[src/rtl/imm_encoder_pkg.sv]
// Shared immediate-encoding definitions: ImmSrc codes and encoder FSM states.
// Latency: n/a (types and constants only).
// Backpressure: n/a.
package imm_encoder_pkg;

    // ImmSrc codes, common to the extender, the control decoder and the encoder.
    typedef logic [1:0] imm_src_t;

    localparam imm_src_t IMM_ROT = 2'b00;  // rotated imm8
    localparam imm_src_t IMM_12  = 2'b01;  // zero-extended imm12
    localparam imm_src_t IMM_BR  = 2'b10;  // branch word offset

    typedef enum logic [1:0] {
        IDLE   = 2'd0,
        SEARCH = 2'd1,
        DONE   = 2'd2
    } state_e;

endpackage

[src/rtl/imm_encoder_if.sv]
// Request/response bundle between an instruction builder and imm_encoder.
// Latency: n/a (wires only).
// Backpressure: none; the requester watches Busy and Start is dropped while Busy.
// master = requester (drives Start/ImmSrc/Value); slave = encoder (drives results).
interface imm_encoder_if;
    import imm_encoder_pkg::*;

    logic        Start;
    imm_src_t    ImmSrc;
    logic [31:0] Value;
    logic        Busy;
    logic        Done;
    logic        Valid;
    logic [23:0] InstrImm;

    modport master (output Start, ImmSrc, Value,
                    input  Busy, Done, Valid, InstrImm);
    modport slave  (input  Start, ImmSrc, Value,
                    output Busy, Done, Valid, InstrImm);
endinterface

[src/rtl/imm_encoder_rot_check.sv]
// Tests one rotation candidate: ROL(value, 2*rot) fits in 8 bits?
// Latency: combinational.
// Backpressure: n/a.
// Ports: value_i (constant), rot_i (rotation index), match_o, imm8_o.
module imm_rot_check (
    input  logic [31:0] value_i,
    input  logic [3:0]  rot_i,
    output logic        match_o,
    output logic [7:0]  imm8_o
);
    logic [5:0]  sh;
    logic [31:0] t;

    always_comb begin
        sh = {1'b0, rot_i, 1'b0};
        // A shift by 32 (sh == 0) yields zero, so sh == 0 reduces to t = value_i.
        t  = (value_i << sh) | (value_i >> (6'd32 - sh));
        match_o = (t[31:8] == 24'd0);
        imm8_o  = t[7:0];
    end
endmodule

[src/rtl/imm_encoder.sv]
// Inverse immediate extender: turns a 32-bit constant into the 24-bit InstrImm field.
// Latency: Done after edge 1 (modes 01/10/11), edge r+2 (rotated hit at r), edge 17 (no hit).
// Backpressure: Start is taken only in IDLE; requests arriving while searching are dropped.
// Ports: CLK, RESETn (async active-low), bus (slave: Start/ImmSrc/Value in, Busy/Done/Valid/InstrImm out).
module imm_encoder
    import imm_encoder_pkg::*;
(
    input  logic         CLK,
    input  logic         RESETn,
    imm_encoder_if.slave bus
);
    state_e      state_q, state_d;
    logic [3:0]  rot_q, rot_d;
    logic [31:0] value_q, value_d;
    logic        busy_q, busy_d;
    logic        done_q, done_d;
    logic        valid_q, valid_d;
    logic [23:0] imm_q, imm_d;

    logic        rc_match;
    logic [7:0]  rc_imm8;
    logic        imm12_ok;
    logic        br_ok;

    imm_rot_check u_rot_check (
        .value_i (value_q),
        .rot_i   (rot_q),
        .match_o (rc_match),
        .imm8_o  (rc_imm8)
    );

    // Direct modes are judged on the incoming Value in the accepting cycle.
    assign imm12_ok = (bus.Value[31:12] == 20'd0);
    // Branch offset: word aligned and bits 31:26 are the sign extension of bit 25.
    assign br_ok    = (bus.Value[1:0] == 2'b00) &&
                      ((bus.Value[31:25] == 7'h00) || (bus.Value[31:25] == 7'h7F));

    always_comb begin
        state_d = state_q;
        rot_d   = rot_q;
        value_d = value_q;
        busy_d  = busy_q;
        valid_d = valid_q;
        imm_d   = imm_q;
        // Done is the registered echo of the one DONE cycle, so it lands one edge later.
        done_d  = (state_q == DONE);

        if (done_q) begin
            busy_d = 1'b0;
        end

        case (state_q)
            IDLE: begin
                if (bus.Start) begin
                    value_d = bus.Value;
                    rot_d   = 4'd0;
                    busy_d  = 1'b1;
                    valid_d = 1'b0;
                    case (bus.ImmSrc)
                        IMM_ROT: state_d = SEARCH;
                        IMM_12: begin
                            valid_d = imm12_ok;
                            imm_d   = imm12_ok ? {12'd0, bus.Value[11:0]} : 24'd0;
                            state_d = DONE;
                        end
                        IMM_BR: begin
                            valid_d = br_ok;
                            imm_d   = br_ok ? bus.Value[25:2] : 24'd0;
                            state_d = DONE;
                        end
                        default: begin
                            valid_d = 1'b0;
                            imm_d   = 24'd0;
                            state_d = DONE;
                        end
                    endcase
                end
            end
            SEARCH: begin
                // Rotations are tried in ascending order, so the first hit is canonical.
                if (rc_match) begin
                    valid_d = 1'b1;
                    imm_d   = {12'd0, rot_q, rc_imm8};
                    state_d = DONE;
                end else if (rot_q == 4'd15) begin
                    valid_d = 1'b0;
                    imm_d   = 24'd0;
                    state_d = DONE;
                end else begin
                    rot_d = rot_q + 4'd1;
                end
            end
            DONE: begin
                state_d = IDLE;
            end
            default: begin
                state_d = IDLE;
            end
        endcase
    end

    always_ff @(posedge CLK or negedge RESETn) begin
        if (!RESETn) begin
            state_q <= IDLE;
            rot_q   <= 4'd0;
            value_q <= 32'd0;
            busy_q  <= 1'b0;
            done_q  <= 1'b0;
            valid_q <= 1'b0;
            imm_q   <= 24'd0;
        end else begin
            state_q <= state_d;
            rot_q   <= rot_d;
            value_q <= value_d;
            busy_q  <= busy_d;
            done_q  <= done_d;
            valid_q <= valid_d;
            imm_q   <= imm_d;
        end
    end

    assign bus.Busy     = busy_q;
    assign bus.Done     = done_q;
    assign bus.Valid    = valid_q;
    assign bus.InstrImm = imm_q;

endmodule

[src/flat_wrapper.sv]
// flat-port wrapper written by rule: the top's interface ports become plain ports
module imm_encoder_flat import imm_encoder_pkg::*;
  (CLK, RESETn, bus_Start, bus_ImmSrc, bus_Value, bus_Busy, bus_Done, bus_Valid, bus_InstrImm);
  imm_encoder_if bus_i ();
  input  logic CLK;
  input  logic RESETn;
  input wire logic [$bits(bus_i.Start)-1:0] bus_Start;
  input wire logic [$bits(bus_i.ImmSrc)-1:0] bus_ImmSrc;
  input wire logic [$bits(bus_i.Value)-1:0] bus_Value;
  output wire logic [$bits(bus_i.Busy)-1:0] bus_Busy;
  output wire logic [$bits(bus_i.Done)-1:0] bus_Done;
  output wire logic [$bits(bus_i.Valid)-1:0] bus_Valid;
  output wire logic [$bits(bus_i.InstrImm)-1:0] bus_InstrImm;
  assign bus_i.Start = bus_Start;
  assign bus_i.ImmSrc = bus_ImmSrc;
  assign bus_i.Value = bus_Value;
  assign bus_Busy = bus_i.Busy;
  assign bus_Done = bus_i.Done;
  assign bus_Valid = bus_i.Valid;
  assign bus_InstrImm = bus_i.InstrImm;
  imm_encoder u_core (.CLK(CLK), .RESETn(RESETn), .bus(bus_i));
endmodule
[config.mk]
export PLATFORM = ihp-sg13g2
export DESIGN_NAME = imm_encoder_flat
export DESIGN_NICKNAME = d
export VERILOG_FILES = /design/src/rtl/imm_encoder_pkg.sv /design/src/rtl/imm_encoder_if.sv /design/src/rtl/imm_encoder_rot_check.sv /design/src/rtl/imm_encoder.sv /design/src/flat_wrapper.sv
export SDC_FILE = /design/constraint.sdc
export NUM_CORES = 1
export LEC_CHECK = 0
export BUFFER_PORTS_ARGS = -buffer_cell sg13g2_buf_4
export CORE_MARGIN = 20
export CORE_UTILIZATION = 54
export DETAILED_ROUTE_END_ITERATION = 10
export GPL_TIMING_DRIVEN = 0
export MAX_ROUTING_LAYER = Metal4
export PLACE_DENSITY = 0.75
export RECOVER_POWER = 50
export SYNTH_ARGS = -nofsm -noshare
export SYNTH_HDL_FRONTEND = slang
export SYNTH_SLANG_ARGS = --single-unit
[constraint.sdc]
create_clock -name CLK -period 1.9 [get_ports CLK]
set_clock_uncertainty 0.05 [all_clocks]
set_input_delay 0.19 -clock CLK [delete_from_list [all_inputs] [get_ports CLK]]
set_output_delay 0.19 -clock CLK [all_outputs]
set_load 0.01 [all_outputs]
Yosys cells after proc, flatten, opt, wreduce, memory -nomap -nowiden
Cells that the tools add are included.
{"block": "classes", "eq_ne": 11, "add_sub_neg": 2, "n_mux": 24, "bitwise": 1, "reduce_logical": 14, "shift": 2}
{"cell": "24-bit two-way mux", "n": 4}
{"cell": "24-bit case mux with 3 select lines", "n": 1}
{"cell": "24-bit case mux with 2 select lines", "n": 1}
{"cell": "32-bit bitwise OR", "n": 1}
{"cell": "32-bit by 5-bit << shifter with 32-bit output", "n": 1}
{"cell": "32-bit by 6-bit >> shifter with 32-bit output", "n": 1}
{"cell": "24-bit zero test", "n": 1}
{"cell": "20-bit zero test", "n": 1}
{"cell": "12-bit two-way mux", "n": 1}
{"cell": "4-bit two-way mux", "n": 3}
{"cell": "2-bit two-way mux", "n": 4}
{"cell": "2-bit inequality test, second input constant", "n": 4}
{"cell": "4-bit case mux with 2 select lines", "n": 1}
{"cell": "4-bit AND reduction", "n": 2}
{"cell": "7-bit equality test, second input constant", "n": 1}
{"cell": "7-bit zero test", "n": 1}
{"cell": "2-bit zero test", "n": 3}
{"cell": "1-bit two-way mux", "n": 6}
{"cell": "6-bit by 5-bit subtractor with 6-bit output, first input constant", "n": 1}
{"cell": "4-bit by 1-bit adder with 4-bit output, second input constant", "n": 1}
{"cell": "2-bit by 1-bit equality test with 1-bit output, second input constant", "n": 2}
{"cell": "2-bit equality test, second input constant", "n": 2}
{"cell": "4-bit equality test, second input constant", "n": 1}
{"cell": "1-bit case mux with 2 select lines", "n": 2}
{"cell": "other kinds (7)", "n": 8}
{"block": "totals", "register_bits": 65, "elab_cells": 61, "out_inout_bits": 27, "input_bits": 37}

Logic depth before layout (Yosys ltp)
Gate-level depths: netlist of run 1.
{"block": "depth", "depth_word": 7, "depth_mapped": 14, "mapped_depth_nobuf": 9}

Cells and area by module
From an unflattened synthesis of run 1, not the netlist that was laid out.
{"block": "unflattened", "hier_cells": 490, "hier_area_um2": 8704.3}
{"module": "imm_encoder", "area_each_um2": 5389.6, "cells_per_inst": 276, "seq_area_each_um2": 3184.3, "instances": 1}
{"module": "imm_rot_check", "area_each_um2": 3314.7, "cells_per_inst": 214, "seq_area_each_um2": 0.0, "instances": 1}

Least setup slack after synthesis of run 1
No wires, ideal clock.
{"block": "synth_path", "path_kind": "register to register", "from": "reg u_core.rot_q[0]", "to": "reg u_core.imm_q[13] (netlist: u_core.bus.InstrImm[13])", "path_buffers": 3, "setup_ps": 118, "t_arrival_ps": 1678, "required_ps": 1732, "path_slack_ps": 54, "stages_incl_launch_ff": 13, "period_less_slack_ps": 1846, "cell_sequence": "dfrbpq_1 buf_8 mux4_1 or2_1 o21ai_1 nand4_1 a21o_1 a221oi_1 nor2b_2 o21ai_1 buf_4 buf_8 mux2_1"}
{"block": "synth_via", "elab_chain_cells": 6, "word_cells_on_any_way": 10, "classes_between": "1 x add/sub; 2 x eq/ne; 2 x shift; 2 x mux; 1 x bitwise; 2 x reduce/logical"}
{"element": "from (decl)", "line_no": "imm_encoder.sv:13", "source": "logic [3:0] rot_q, rot_d;"}
{"element": "from (signal assigned)", "line_no": "imm_encoder.sv:113", "source": "rot_q <= rot_d;"}
{"element": "6-bit by 5-bit subtractor with 6-bit output", "line_no": "imm_encoder_rot_check.sv:17", "source": "t = (value_i << sh) | (value_i >> (6'd32 - sh));"}
{"element": "32-bit by 6-bit >> shifter with 32-bit output", "line_no": "imm_encoder_rot_check.sv:17"}
{"element": "32-bit bitwise OR", "line_no": "imm_encoder_rot_check.sv:17"}
{"element": "24-bit zero test", "line_no": "imm_encoder_rot_check.sv:18", "source": "match_o = (t[31:8] == 24'd0);"}
{"element": "3-bit by 1-bit inequality test with 1-bit output (no line) or 24-bit two-way mux (tied branches)"}
{"element": "4-bit AND reduction (no line) or 24-bit case mux with 2 select lines (tied branches)"}
{"element": "to (signal assigned)", "line_no": "imm_encoder.sv:118", "source": "imm_q <= imm_d;"}
{"element": "to (decl)", "line_no": "imm_encoder.sv:18", "source": "logic [23:0] imm_q, imm_d;"}
Several ways; a longest one is shown, not always the timed one.
A chain may end at the register's enable or synchronous reset.

Final worst setup path of run 1
{"block": "layout_path", "from": "reg u_core.rot_q[0]", "to": "reg u_core.imm_q[15] (netlist: u_core.bus.InstrImm[15])"}
Same word-level chain as after synthesis.

==> out/summary.txt, run 1 <==
WL Metal2 -> 12000 um
vias in the first global route -> 5522
CTS tree -> done
final core occ -> 75.7%
Hold Startpoint -> bus_Value[7]
status -> finished, violations left
Clk Latency, worst-skew pair -> 0.33 ns
row count -> 33
post-route ant nets -> 0
Hold Crit Class -> input pin to register
final hold vios -> 0
wire length per cell -> 35.4 um
Worst Path Required -> 2.06 ns
n_diodes -> 0
effective utilization at floorplan -> 56.7%
final worst-path cycle share -> 123%
Syn Std Cell Area -> 9200 um2
Nets -> 799
Fmax -> 428 MHz
die width -> 171 um
initial antenna violation count -> 0
max_slew headroom -> 85.4%
drt via density -> 7.46
max-fanout violation count -> 1
dpl hpwl -> 20300 um
I/O Pins -> 64
crit path kind -> register to register
arrival time of the worst setup path -> 2.49 ns
clk slew on worst S/H paths -> 0.03 ns
Pint -> 6.05 mW
Final Max Slew Viols -> 0
drt first pass iters -> 5
Setup violations, final -> 31
Tightest Pin Transition -> 0.367 ns
grt total ovfl -> 0
tap cell count -> 0
GRT Total Usage -> 17.5%
P&R area growth vs syn -> 33.6%
root buffer cell -> buf_4
Worst setup startpoint -> u_core.rot_q[0]$_DFFE_PN0P_
Area after DPL -> 10500 um2
Final min period -> 2.34 ns
Pleak -> 365 nW
post-synthesis sequential area ratio -> 34.6%
Seq pwr share -> 26.9%
CP Launch Type -> register
RSZ-0062 raised after global routing -> true
worst vdd ir -> 11.0 mV
part of the power in combinational logic -> 61.9%
violated checks -> max-fanout violations, negative setup slack
area of the multi-input gates -> 5330 um2
die height -> 171 um
Final Cell Area -> 12300 um2
IO buf count -> 63
mean post-synth cell area -> 15.9 um2
Core Area -> 16200 um2
largest net degree at the start of global routing -> 17
count of cell types in the netlist -> 31
H-tree levels -> 4
Metal3 routed WL -> 11800 um
critical path fanouts, max -> 8
# fillers -> 647
drt total wl -> 27400 um
Num CTS Buffers -> 17
max_cap viols -> 0
GPL Wtd Cong -> 0.671
vias -> 5782
cells after synthesis -> 578
global-route wire length before repair -> 40500 um
clock tree buffer depth -> 2
share of cells above drive strength 1 -> 20.0%
Net Sw Frac -> 37.4%
Seq cells post-synth -> 65
clock network fraction of design power -> 11.2%
die area -> 29100 um2
FF/Latch Area -> 3190 um2
post-synthesis net count -> 615
YS warnings -> 1
DRC -> 0
Setup WS post-layout -> -0.437 ns
wire length on Metal4 -> 3640 um
DRT iter0 DRCs -> 681
PwrDens -> 787 nW/um2
P_sw -> 3.62 mW
clock net sink count -> 65
final hold slack -> 0.0244 ns
crit end category -> register
setup tns final -> -11.40 ns
r2r startpoint -> u_core.rot_q[0]$_DFFE_PN0P_
through the flow:
step / instances / power, mW / worst slack, ns
4_1_cts: 761 / 9.20 / -0.308
2_1_floorplan: 578 / 6.03 / 0.0539
3_3_place_gp: 641 / 7.06 / -0.409
5_1_grt: 775 / 9.97 / -0.509
6_report: 775 / 9.68 / -0.437
3_5_place_dp: 696 / 7.38 / -1.60
cell families after synthesis:
family	synth area share [%]
AOI/OAI and AO/OA	15.6
xor gates and xnor gates	0.316
buffers and inverters	8.20
DFF	34.6
muxes	23.0
and+or+nand+nor	18.2
registers in the layout, summed over array words and instances (netlist names):
name	count
u_core.bus.InstrImm	24
u_core.bus.Busy	1
u_core.state_q	2
u_core.bus.Done	1
u_core.rot_q	4
u_core.value_q	32
u_core.bus.Valid	1
metal layers:
metal	GRT usage (%)	vias to the layer above	part of all wire, %
Metal1	-	2556	-
Metal2	30.3	2675	44
Metal3	19.0	551	43
Metal4	2.69	0	13
Metal5	-	-	0
cells in the final DEF, fill, tap and decap left out, drive strengths merged:
cell         Yosys  layout
buf             66     220
mux2            81      81
dfrbpq          65      65
o21ai           54      54
nor2            41      41
inv             21      36
a22oi           33      33
nand2           28      28
a21oi           25      25
dlygate4sd3      0      24
mux4            17      17
nor3            17      17
nand3           16      16
a21o            16      16
nand2b          16      16
and2            15      15
a221oi          11      11
or2             11      11
nor4            10      10
nor2b            9       9
nand4            8       8
or3              7       7
or4              6       6
dlygate4sd2      0       4
xnor2            2       2
and3             1       1
nand3b           1       1
and4             1       1
synth_stat cells, drive strengths merged:
master / number / share of area [%]
a221oi: 11 / 1.7
inv: 21 / 1.3
and2: 15 / 1.5
nand3: 16 / 1.6
nand4: 8 / 0.95
and3: 1 / 0.14
and4: 1 / 0.16
buf: 66 / 6.9
o21ai: 54 / 5.3
xnor2: 2 / 0.32
nand3b: 1 / 0.14
a21oi: 25 / 2.5
a22oi: 33 / 3.9
mux2: 81 / 16
nor2: 41 / 3.2
nand2b: 16 / 1.6
nor3: 17 / 1.7
mux4: 17 / 7.0
or4: 6 / 0.95
dfrbpq: 65 / 35
or2: 11 / 1.1
or3: 7 / 0.97
nand2: 28 / 2.2
a21o: 16 / 2.2
nor4: 10 / 1.2
nor2b: 9 / 0.93
area by class of cell:
cell class	count	share of cell area, %
sequential	65	25.9
clock inverter	15	0.664
inverter	21	1.06
multi-input combinational	426	43.4
buffer	66	6.57
timing repair buffer	165	19.2
clock buffer	17	3.19
power by group through the flow:
stage / logic (mW) / clock network (mW) / registers (mW)
floorplan: 3.48 / 0 / 2.55
global placement: 4.47 / 0 / 2.60
detailed placement: 4.77 / 0 / 2.61
CTS: 5.51 / 1.10 / 2.59
global route: 6.19 / 1.15 / 2.63
finish: 5.99 / 1.09 / 2.61
critical path: stages, from the launching register on:
cell and delay [ns]:
dfrbpq_2 0.19, buf_8 0.08, buf_16 0.08, buf_16 0.07
buf_16 0.07, buf_16 0.07, buf_16 0.08, buf_8 0.07
nand2b_1 0.05, nand3_1 0.14, nand4_1 0.09, buf_2 0.10
o21ai_1 0.08, a21o_1 0.13, a22oi_1 0.15, buf_1 0.12
nor2b_2 0.05, o21ai_1 0.10, buf_4 0.13, buf_8 0.08
buf_16 0.07, mux2_1 0.16
repair_timing:
| action | 4_1_cts | 5_1_grt |
|---|---|---|
| setup buffers | 19 | 4 |
| hold buffers | 14 | 10 |
| gates resized for setup | 87 | 17 |
| pin swaps | 23 | 13 |
| endpoints found under the hold margin | 14 | 10 |
| setup endpoints to repair | 31 | 31 |
worst paths after layout:
path	to	slack, ns	depth (start not counted)
setup / recovery	u_core.bus.InstrImm[15]$_DFFE_PN0P_	-0.44	21
hold / removal	u_core.value_q[7]$_DFFE_PN0P_	0.02	2
setup reg to reg	u_core.bus.InstrImm[15]$_DFFE_PN0P_	-0.44	21
hold reg to reg	u_core.bus.Done$_DFF_PN0_	0.26	1
max in group asynchronous	u_core.bus.Done$_DFF_PN0_	0.72	5
min in group asynchronous	u_core.value_q[14]$_DFFE_PN0P_	0.25	2
(Power assumes the default switching activity.)
==> run 2, diff against run 1 <==
- CORE_ASPECT_RATIO: unset -> 0.9
- PLACE_DENSITY: 0.75 -> 0.76
- SYNTH_HIERARCHICAL: unset -> 1
==> run 2 against run 1 <==
The run still ends with max-fanout violations, negative setup slack unresolved. Wire length grew 2.8%. Clock power is essentially flat. Synthesized cell count shrank 15%. Highest routed layer unchanged. Die area shrank 4.1%.
==> out/summary.txt, run 2 <==
Seq pwr share -> 33.1%
Hold Crit Class -> input pin to register
cells after synthesis -> 490
Metal3 routed WL -> 11300 um
family with the most delay on the worst path -> buffers and inverters
post-route ant nets -> 0
die height -> 160 um
worst path buffer plus inverter count -> 9
Cell Chain, Critical Path -> buf_16 > buf_16 > buf_2 > mux4_1 > or4_1 > nor3_2 > nor2_1 > or4_1 > a221oi_1 > buf_2 > buf_2 > nor2b_2 > a21oi_2 > o21ai_1 > buf_4 > buf_16 > buf_16 > buf_4 > a22oi_1
Post-synth top cells -> dfrbpq_1 (65), mux2_1 (49), nor2_1 (47), o21ai_1 (39), nand2_1 (38)
row count -> 31
crit path kind -> register to register
violated checks -> max-fanout violations, negative setup slack
IO buf count -> 63
CTS tree -> done
drt total wl -> 28200 um
Seq cells post-synth -> 65
Fmax -> 373 MHz
Setup WS post-layout -> -0.779 ns
FF/Latch Area -> 3190 um2
critical path fanouts, max -> 6
Biggest register -> u_core/value_q
die area -> 27900 um2
final hold vios -> 0
dpl hpwl -> 17300 um
commonest non-fill, non-tap cell in the layout -> buf_1
Pint -> 6.17 mW
Core Area -> 15600 um2
DRT iter0 DRCs -> 703
Nets -> 734
Clk Latency, worst-skew pair -> 0.34 ns
Net Sw Frac -> 35.1%
final hold slack -> 0.0233 ns
CP Launch Type -> register
count of cell types in the netlist -> 39
global-route wire length before repair -> 39200 um
worst vdd ir -> 22.7 mV
Slowest-stage cell, CP -> mux4_1
clk slew on worst S/H paths -> 0.04 ns
top-area cell type share of the netlist area -> 36.6%
max reg flops -> 32
initial antenna violation count -> 0
grt total ovfl -> 0
effective utilization at floorplan -> 55.7%
P&R area growth vs syn -> 40.0%
Synth Flop Type -> dfrbpq_1
final worst-path cycle share -> 141%
Area after DPL -> 10100 um2
Synth area leaders -> dfrbpq_1 (37%), mux4_1 (15%), mux2_1 (10%), o21ai_1 (4.1%), nor2_1 (3.9%)
wire length per cell -> 39.7 um
die width -> 174 um
Final Cell Area -> 12200 um2
max_slew headroom -> 79.8%
tap cell count -> 0
GRT Total Usage -> 17.4%
Syn Std Cell Area -> 8710 um2
clock tree buffer depth -> 2
Pleak -> 357 nW
clock net sink count -> 65
total power -> 9.50 mW
mean post-synth cell area -> 17.8 um2
Worst Path Required -> 2.04 ns
Tightest Pin Transition -> 0.505 ns
wire length on Metal4 -> 4040 um
critical path's largest stage delay -> 0.29 ns
crit end category -> register
vias -> 5639
Setup violations, final -> 31
part of the power in combinational logic -> 55.2%
I/O Pins -> 64
YS warnings -> 5
max-fanout violation count -> 1
drt via density -> 7.94
area of the multi-input gates -> 5020 um2
most frequent cells in the layout -> buf_1 (78), dfrbpq_1 (62), buf_4 (61)
Final min period -> 2.68 ns
P_sw -> 3.33 mW
final core occ -> 77.9%
GPL Wtd Cong -> 0.682
PwrDens -> 779 nW/um2
RSZ-0062 raised after global routing -> true
share of cells above drive strength 1 -> 23.1%
setup tns final -> -20.42 ns
post-synthesis sequential area ratio -> 36.6%
H-tree levels -> 4
vias in the first global route -> 5109
critical path depth -> 19
DRC -> 0
post-synthesis net count -> 527
Num CTS Buffers -> 17
n_diodes -> 0
most frequent CP cell -> buf_16
area leader, netlist -> dfrbpq_1
max_cap viols -> 0
leading cell type by number of instances after synthesis -> dfrbpq_1
root buffer cell -> buf_4
status -> finished, violations left
clock network fraction of design power -> 11.7%
cells on worst reg2reg path -> 19
largest net degree at the start of global routing -> 17
arrival time of the worst setup path -> 2.82 ns
drt first pass iters -> 5
WL Metal2 -> 12800 um
# fillers -> 519
hold path depth -> 2
Final Max Slew Viols -> 0
-- run 2: cell count changes after synthesis, sizes merged, moves of 10 or more --
cell    change
buf        -31
mux2       -31
mux4       +18
o21ai      -15
a21o       -13
nand2b     -12
nand2      +10
-- run 2: cells by family (layout without fill, tap and decap cells) --
| family | Yosys count | in the layout | synth area share, % |
|---|---|---|---|
| simple gates | 176 | 176 | 18.3 |
| compound gates | 104 | 104 | 12.0 |
| xor+xnor | 2 | 2 | 0.334 |
| mux | 85 | 85 | 25.8 |
| flops | 65 | 65 | 36.6 |
| buf+inv | 58 | 278 | 6.94 |
-- run 2: per-stage QoR --
step	setup WS, ns	std cells
CTS	-0.535	685
global route	-0.828	710
global placement	-0.681	553
finish	-0.779	710
floorplan	-0.110	490
detailed placement	-2.06	604
-- run 2: power groups by stage --
stage	Sequential [mW]	Clock (mW)	Combinational (mW)
final	3.14	1.12	5.24
after global routing	3.18	1.19	5.40
after CTS	3.06	1.10	4.82
after detailed placement	3.09	0	4.01
after global placement	3.14	0	3.67
after floorplan	2.98	0	2.87
-- run 2: what timing repair did --
| action | in CTS | in global routing |
|---|---|---|
| setup endpoints to repair | 31 | 31 |
| hold endpoints to repair | 24 | 16 |
| setup buffers | 35 | 16 |
| pin swaps | 15 | 28 |
| hold buffers | 16 | 13 |
| gates resized for setup | 88 | 25 |
-- run 2: final cells by class --
cell class                 instances  share of cell area, %
inverter                          23                   1.10
timing repair buffer             189                   21.6
clock inverter                    15                  0.670
sequential                        65                   26.2
buffer                            34                   6.07
multi-input combinational        367                   41.2
clock buffer                      17                   3.22
-- run 2: worst reg2reg max path, stage by stage, from the launching register on --
cell      delay (ns)
dfrbpq_2        0.22
buf_16          0.09
buf_16          0.07
buf_2           0.12
mux4_1          0.29
or4_1           0.23
nor3_2          0.13
nor2_1          0.06
or4_1           0.20
a221oi_1        0.19
buf_2           0.16
buf_2           0.10
nor2b_2         0.04
a21oi_2         0.07
o21ai_1         0.07
buf_4           0.11
buf_16          0.08
buf_16          0.07
buf_4           0.08
a22oi_1         0.11
-- run 2: path summary, 6_finish.rpt --
check                                                         start                             endpoint  slack, ns
min in group asynchronous                                    RESETn          u_core/rot_q[2]$_DFFE_PN0P_       0.40
worst max-delay path                    u_core/rot_q[0]$_DFFE_PN0P_   u_core/bus.InstrImm[5]$_DFFE_PN0P_      -0.78
worst min-delay path                                  bus_Value[13]       u_core/value_q[13]$_DFFE_PN0P_       0.02
max in group asynchronous                                    RESETn       u_core/value_q[12]$_DFFE_PN0P_       0.83
worst min register to register  u_core/bus.InstrImm[20]$_DFFE_PN0P_  u_core/bus.InstrImm[20]$_DFFE_PN0P_       0.24
worst max register to register          u_core/rot_q[0]$_DFFE_PN0P_   u_core/bus.InstrImm[5]$_DFFE_PN0P_      -0.78
-- run 2: layer usage --
layer	global-route usage (%)	part of all wire, %
Metal2	33.2	45
Metal3	17.7	40
Metal4	1.29	14
Metal5	-	0
==> run 3, diff against run 2 <==
- PLACE_DENSITY: 0.76 -> 0.79
==> run 3 against run 2 <==
The run still ends with max-fanout violations, negative setup slack unresolved. First-iteration DRC count rose by 35%. Maximum frequency is 4.7% lower. Critical path type unchanged. Largest cell class unchanged. Design area up 0.57%. Sequential power up 2%. Critical path depth increased by 2. Via count up 7.4%. Sequential share of layout area is 0.15 points lower. Non-clock buffer count is 9 higher. Global-route usage increased by 1.6 points. Die area did not move. Wire length rose by 13%. Highest routed layer unchanged. Flip-flop and latch count unchanged.
==> out/summary.txt, run 3 (synthesized netlist as in run 2, its figures left out) <==
status -> finished, violations left
violated checks -> max-fanout violations, negative setup slack
effective utilization at floorplan -> 55.7%
Setup WS post-layout -> -0.910 ns
grt total ovfl -> 0
hold path depth -> 2
max-fanout violation count -> 1
clock net sink count -> 65
DRC -> 0
r2r startpoint -> u_core/rot_q[0]$_DFFE_PN0P_
max reg flops -> 32
I/O Pins -> 64
n_diodes -> 0
setup tns final -> -24.42 ns
crit end category -> register
commonest non-fill, non-tap cell in the layout -> buf_1
final hold vios -> 0
DRT iter0 DRCs -> 952
initial antenna violation count -> 0
root buffer cell -> buf_4
P_sw -> 3.59 mW
final core occ -> 78.4%
vias in the first global route -> 5392
die area -> 27900 um2
Slowest-stage cell, CP -> a221oi_1
vias -> 6058
max_slew headroom -> 79.3%
Cell Chain, Critical Path -> buf_16 > buf_16 > buf_4 > buf_8 > buf_2 > buf_4 > or2_1 > o21ai_1 > nand4_1 > a221oi_1 > o21ai_1 > a221oi_1 > buf_2 > buf_1 > nand2_2 > buf_8 > buf_16 > nor2_1 > nor2_1 > a22oi_1 > a22oi_1
share of cells above drive strength 1 -> 25.5%
Tightest Pin Transition -> 0.520 ns
Hold Crit Class -> input pin to register
r2r setup slk -> -0.91 ns
Setup violations, final -> 31
total power -> 9.76 mW
global-route wire length before repair -> 42400 um
tap cell count -> 0
worst path buffer plus inverter count -> 10
Final min period -> 2.81 ns
Core Area -> 15600 um2
Seq pwr share -> 32.7%
Post-Place Setup Slack -> -1.97 ns
IO buf count -> 63
wire length per cell -> 44.3 um
final worst-path cycle share -> 148%
Clk Latency, worst-skew pair -> 0.34 ns
Pleak -> 362 nW
final hold slack -> 0.0141 ns
P&R area growth vs syn -> 40.8%
drt first pass iters -> 5
Final Max Slew Viols -> 0
max_cap viols -> 0
most frequent cells in the layout -> buf_1 (82), buf_4 (70), dfrbpq_1 (62)
R2R Path End -> u_core/bus.InstrImm[4]$_DFFE_PN0P_
Hold Path End -> u_core/value_q[27]$_DFFE_PN0P_
H-tree levels -> 4
Biggest register -> u_core/value_q
GRT Total Usage -> 19.0%
# fillers -> 469
RSZ-0062 raised after global routing -> true
drt via density -> 8.43
GPL Wtd Cong -> 0.698
cells on worst reg2reg path -> 21
critical path's largest stage delay -> 0.29 ns
Hold Startpoint -> bus_Value[27]
worst vdd ir -> 9.46 mV
die height -> 160 um
Pint -> 6.17 mW
clk slew on worst S/H paths -> 0.04 ns
crit path kind -> register to register
critical path fanouts, max -> 8
most frequent CP cell -> buf_16
largest net degree at the start of global routing -> 17
Worst Path Required -> 2.04 ns
CP Launch Type -> register
post-route ant nets -> 0
PwrDens -> 796 nW/um2
clock tree buffer depth -> 2
Nets -> 743
clock network fraction of design power -> 11.8%
row count -> 31
family with the most delay on the worst path -> buffers and inverters
CTS tree -> done
Net Sw Frac -> 36.8%
drt total wl -> 31900 um
part of the power in combinational logic -> 55.5%
dpl hpwl -> 17500 um
Num CTS Buffers -> 17
arrival time of the worst setup path -> 2.95 ns
Fmax -> 356 MHz
die width -> 174 um
run 3: cell count changes in the layout (fill, tap and decap cells not counted), sizes merged:
cell         before  now
buf             209  225
dlygate4sd2       2    0
dlygate4sd3      29   24
run 3: worst max path at each step:
stage | start | endpoint | depth (start not counted) | slack [ns]
detailed placement | u_core/rot_q[1]$_DFFE_PN0P_ | u_core/bus.InstrImm[16]$_DFFE_PN0P_ | 21 | -1.97
CTS | u_core/rot_q[0]$_DFFE_PN0P_ | u_core/bus.InstrImm[16]$_DFFE_PN0P_ | 23 | -0.48
global placement | u_core/rot_q[0]$_DFFE_PN0P_ | u_core/bus.InstrImm[0]$_DFFE_PN0P_ | 13 | -0.66
floorplan | u_core/rot_q[0]$_DFFE_PN0P_ | u_core/bus.InstrImm[19]$_DFFE_PN0P_ | 14 | -0.11
finish | u_core/rot_q[0]$_DFFE_PN0P_ | u_core/bus.InstrImm[4]$_DFFE_PN0P_ | 21 | -0.91
global route | u_core/rot_q[0]$_DFFE_PN0P_ | u_core/bus.InstrImm[4]$_DFFE_PN0P_ | 21 | -0.91
run 3: layer usage:
| layer | share of wire, % | vias to the layer above | global-route usage [%] | routed length [um] |
|---|---|---|---|---|
| Metal5 | 0 | - | - | 0 |
| Metal4 | 20 | 0 | 4.04 | 6470 |
| Metal3 | 39 | 849 | 18.5 | 12300 |
| Metal2 | 41 | 2835 | 34.7 | 13100 |
| Metal1 | - | 2374 | - | - |
run 3: power by group through the flow:
stage | Clock (mW) | Sequential (mW) | Combinational (mW)
after floorplan | 0 | 2.98 | 2.87
after global placement | 0 | 3.13 | 3.67
after detailed placement | 0 | 3.09 | 4.01
after CTS | 1.09 | 3.07 | 4.86
after global routing | 1.20 | 3.22 | 5.53
final | 1.15 | 3.19 | 5.42
run 3: cell type report:
type                       instances  area, um2  area share (%)
clock buffer                      17        392            3.20
clock inverter                    15       81.6           0.666
buffer                            35        711            5.80
inverter                          23        134            1.10
sequential                        65       3190            26.0
multi-input combinational        367       5050            41.2
timing repair buffer             197       2690            22.0
run 3: timing repair:
action,4_1_cts,5_1_grt
endpoints found under the hold margin,20,9
hold buffers,15,9
endpoints found under the setup margin,31,31
pin swaps,46,16
resized for setup,112,6
setup buffers,53,11
run 3: worst register-to-register path: stages (launching register included):
cell and delay (ns):
dfrbpq_2 0.23, buf_16 0.09, buf_16 0.08, buf_4 0.08, buf_8 0.08, buf_2 0.10
buf_4 0.12, or2_1 0.12, o21ai_1 0.08, nand4_1 0.17, a221oi_1 0.29, o21ai_1 0.12
a221oi_1 0.18, buf_2 0.16, buf_1 0.10, nand2_2 0.08, buf_8 0.11, buf_16 0.08
nor2_1 0.07, nor2_1 0.06, a22oi_1 0.10, a22oi_1 0.13
run 3: stage by stage:
| stage | std cells | area (um2) |
|---|---|---|
| global placement | 553 | 9720 |
| finish | 719 | 12300 |
| detailed placement | 603 | 10100 |
| floorplan | 490 | 8810 |
| CTS | 701 | 12000 |
| global route | 719 | 12300 |
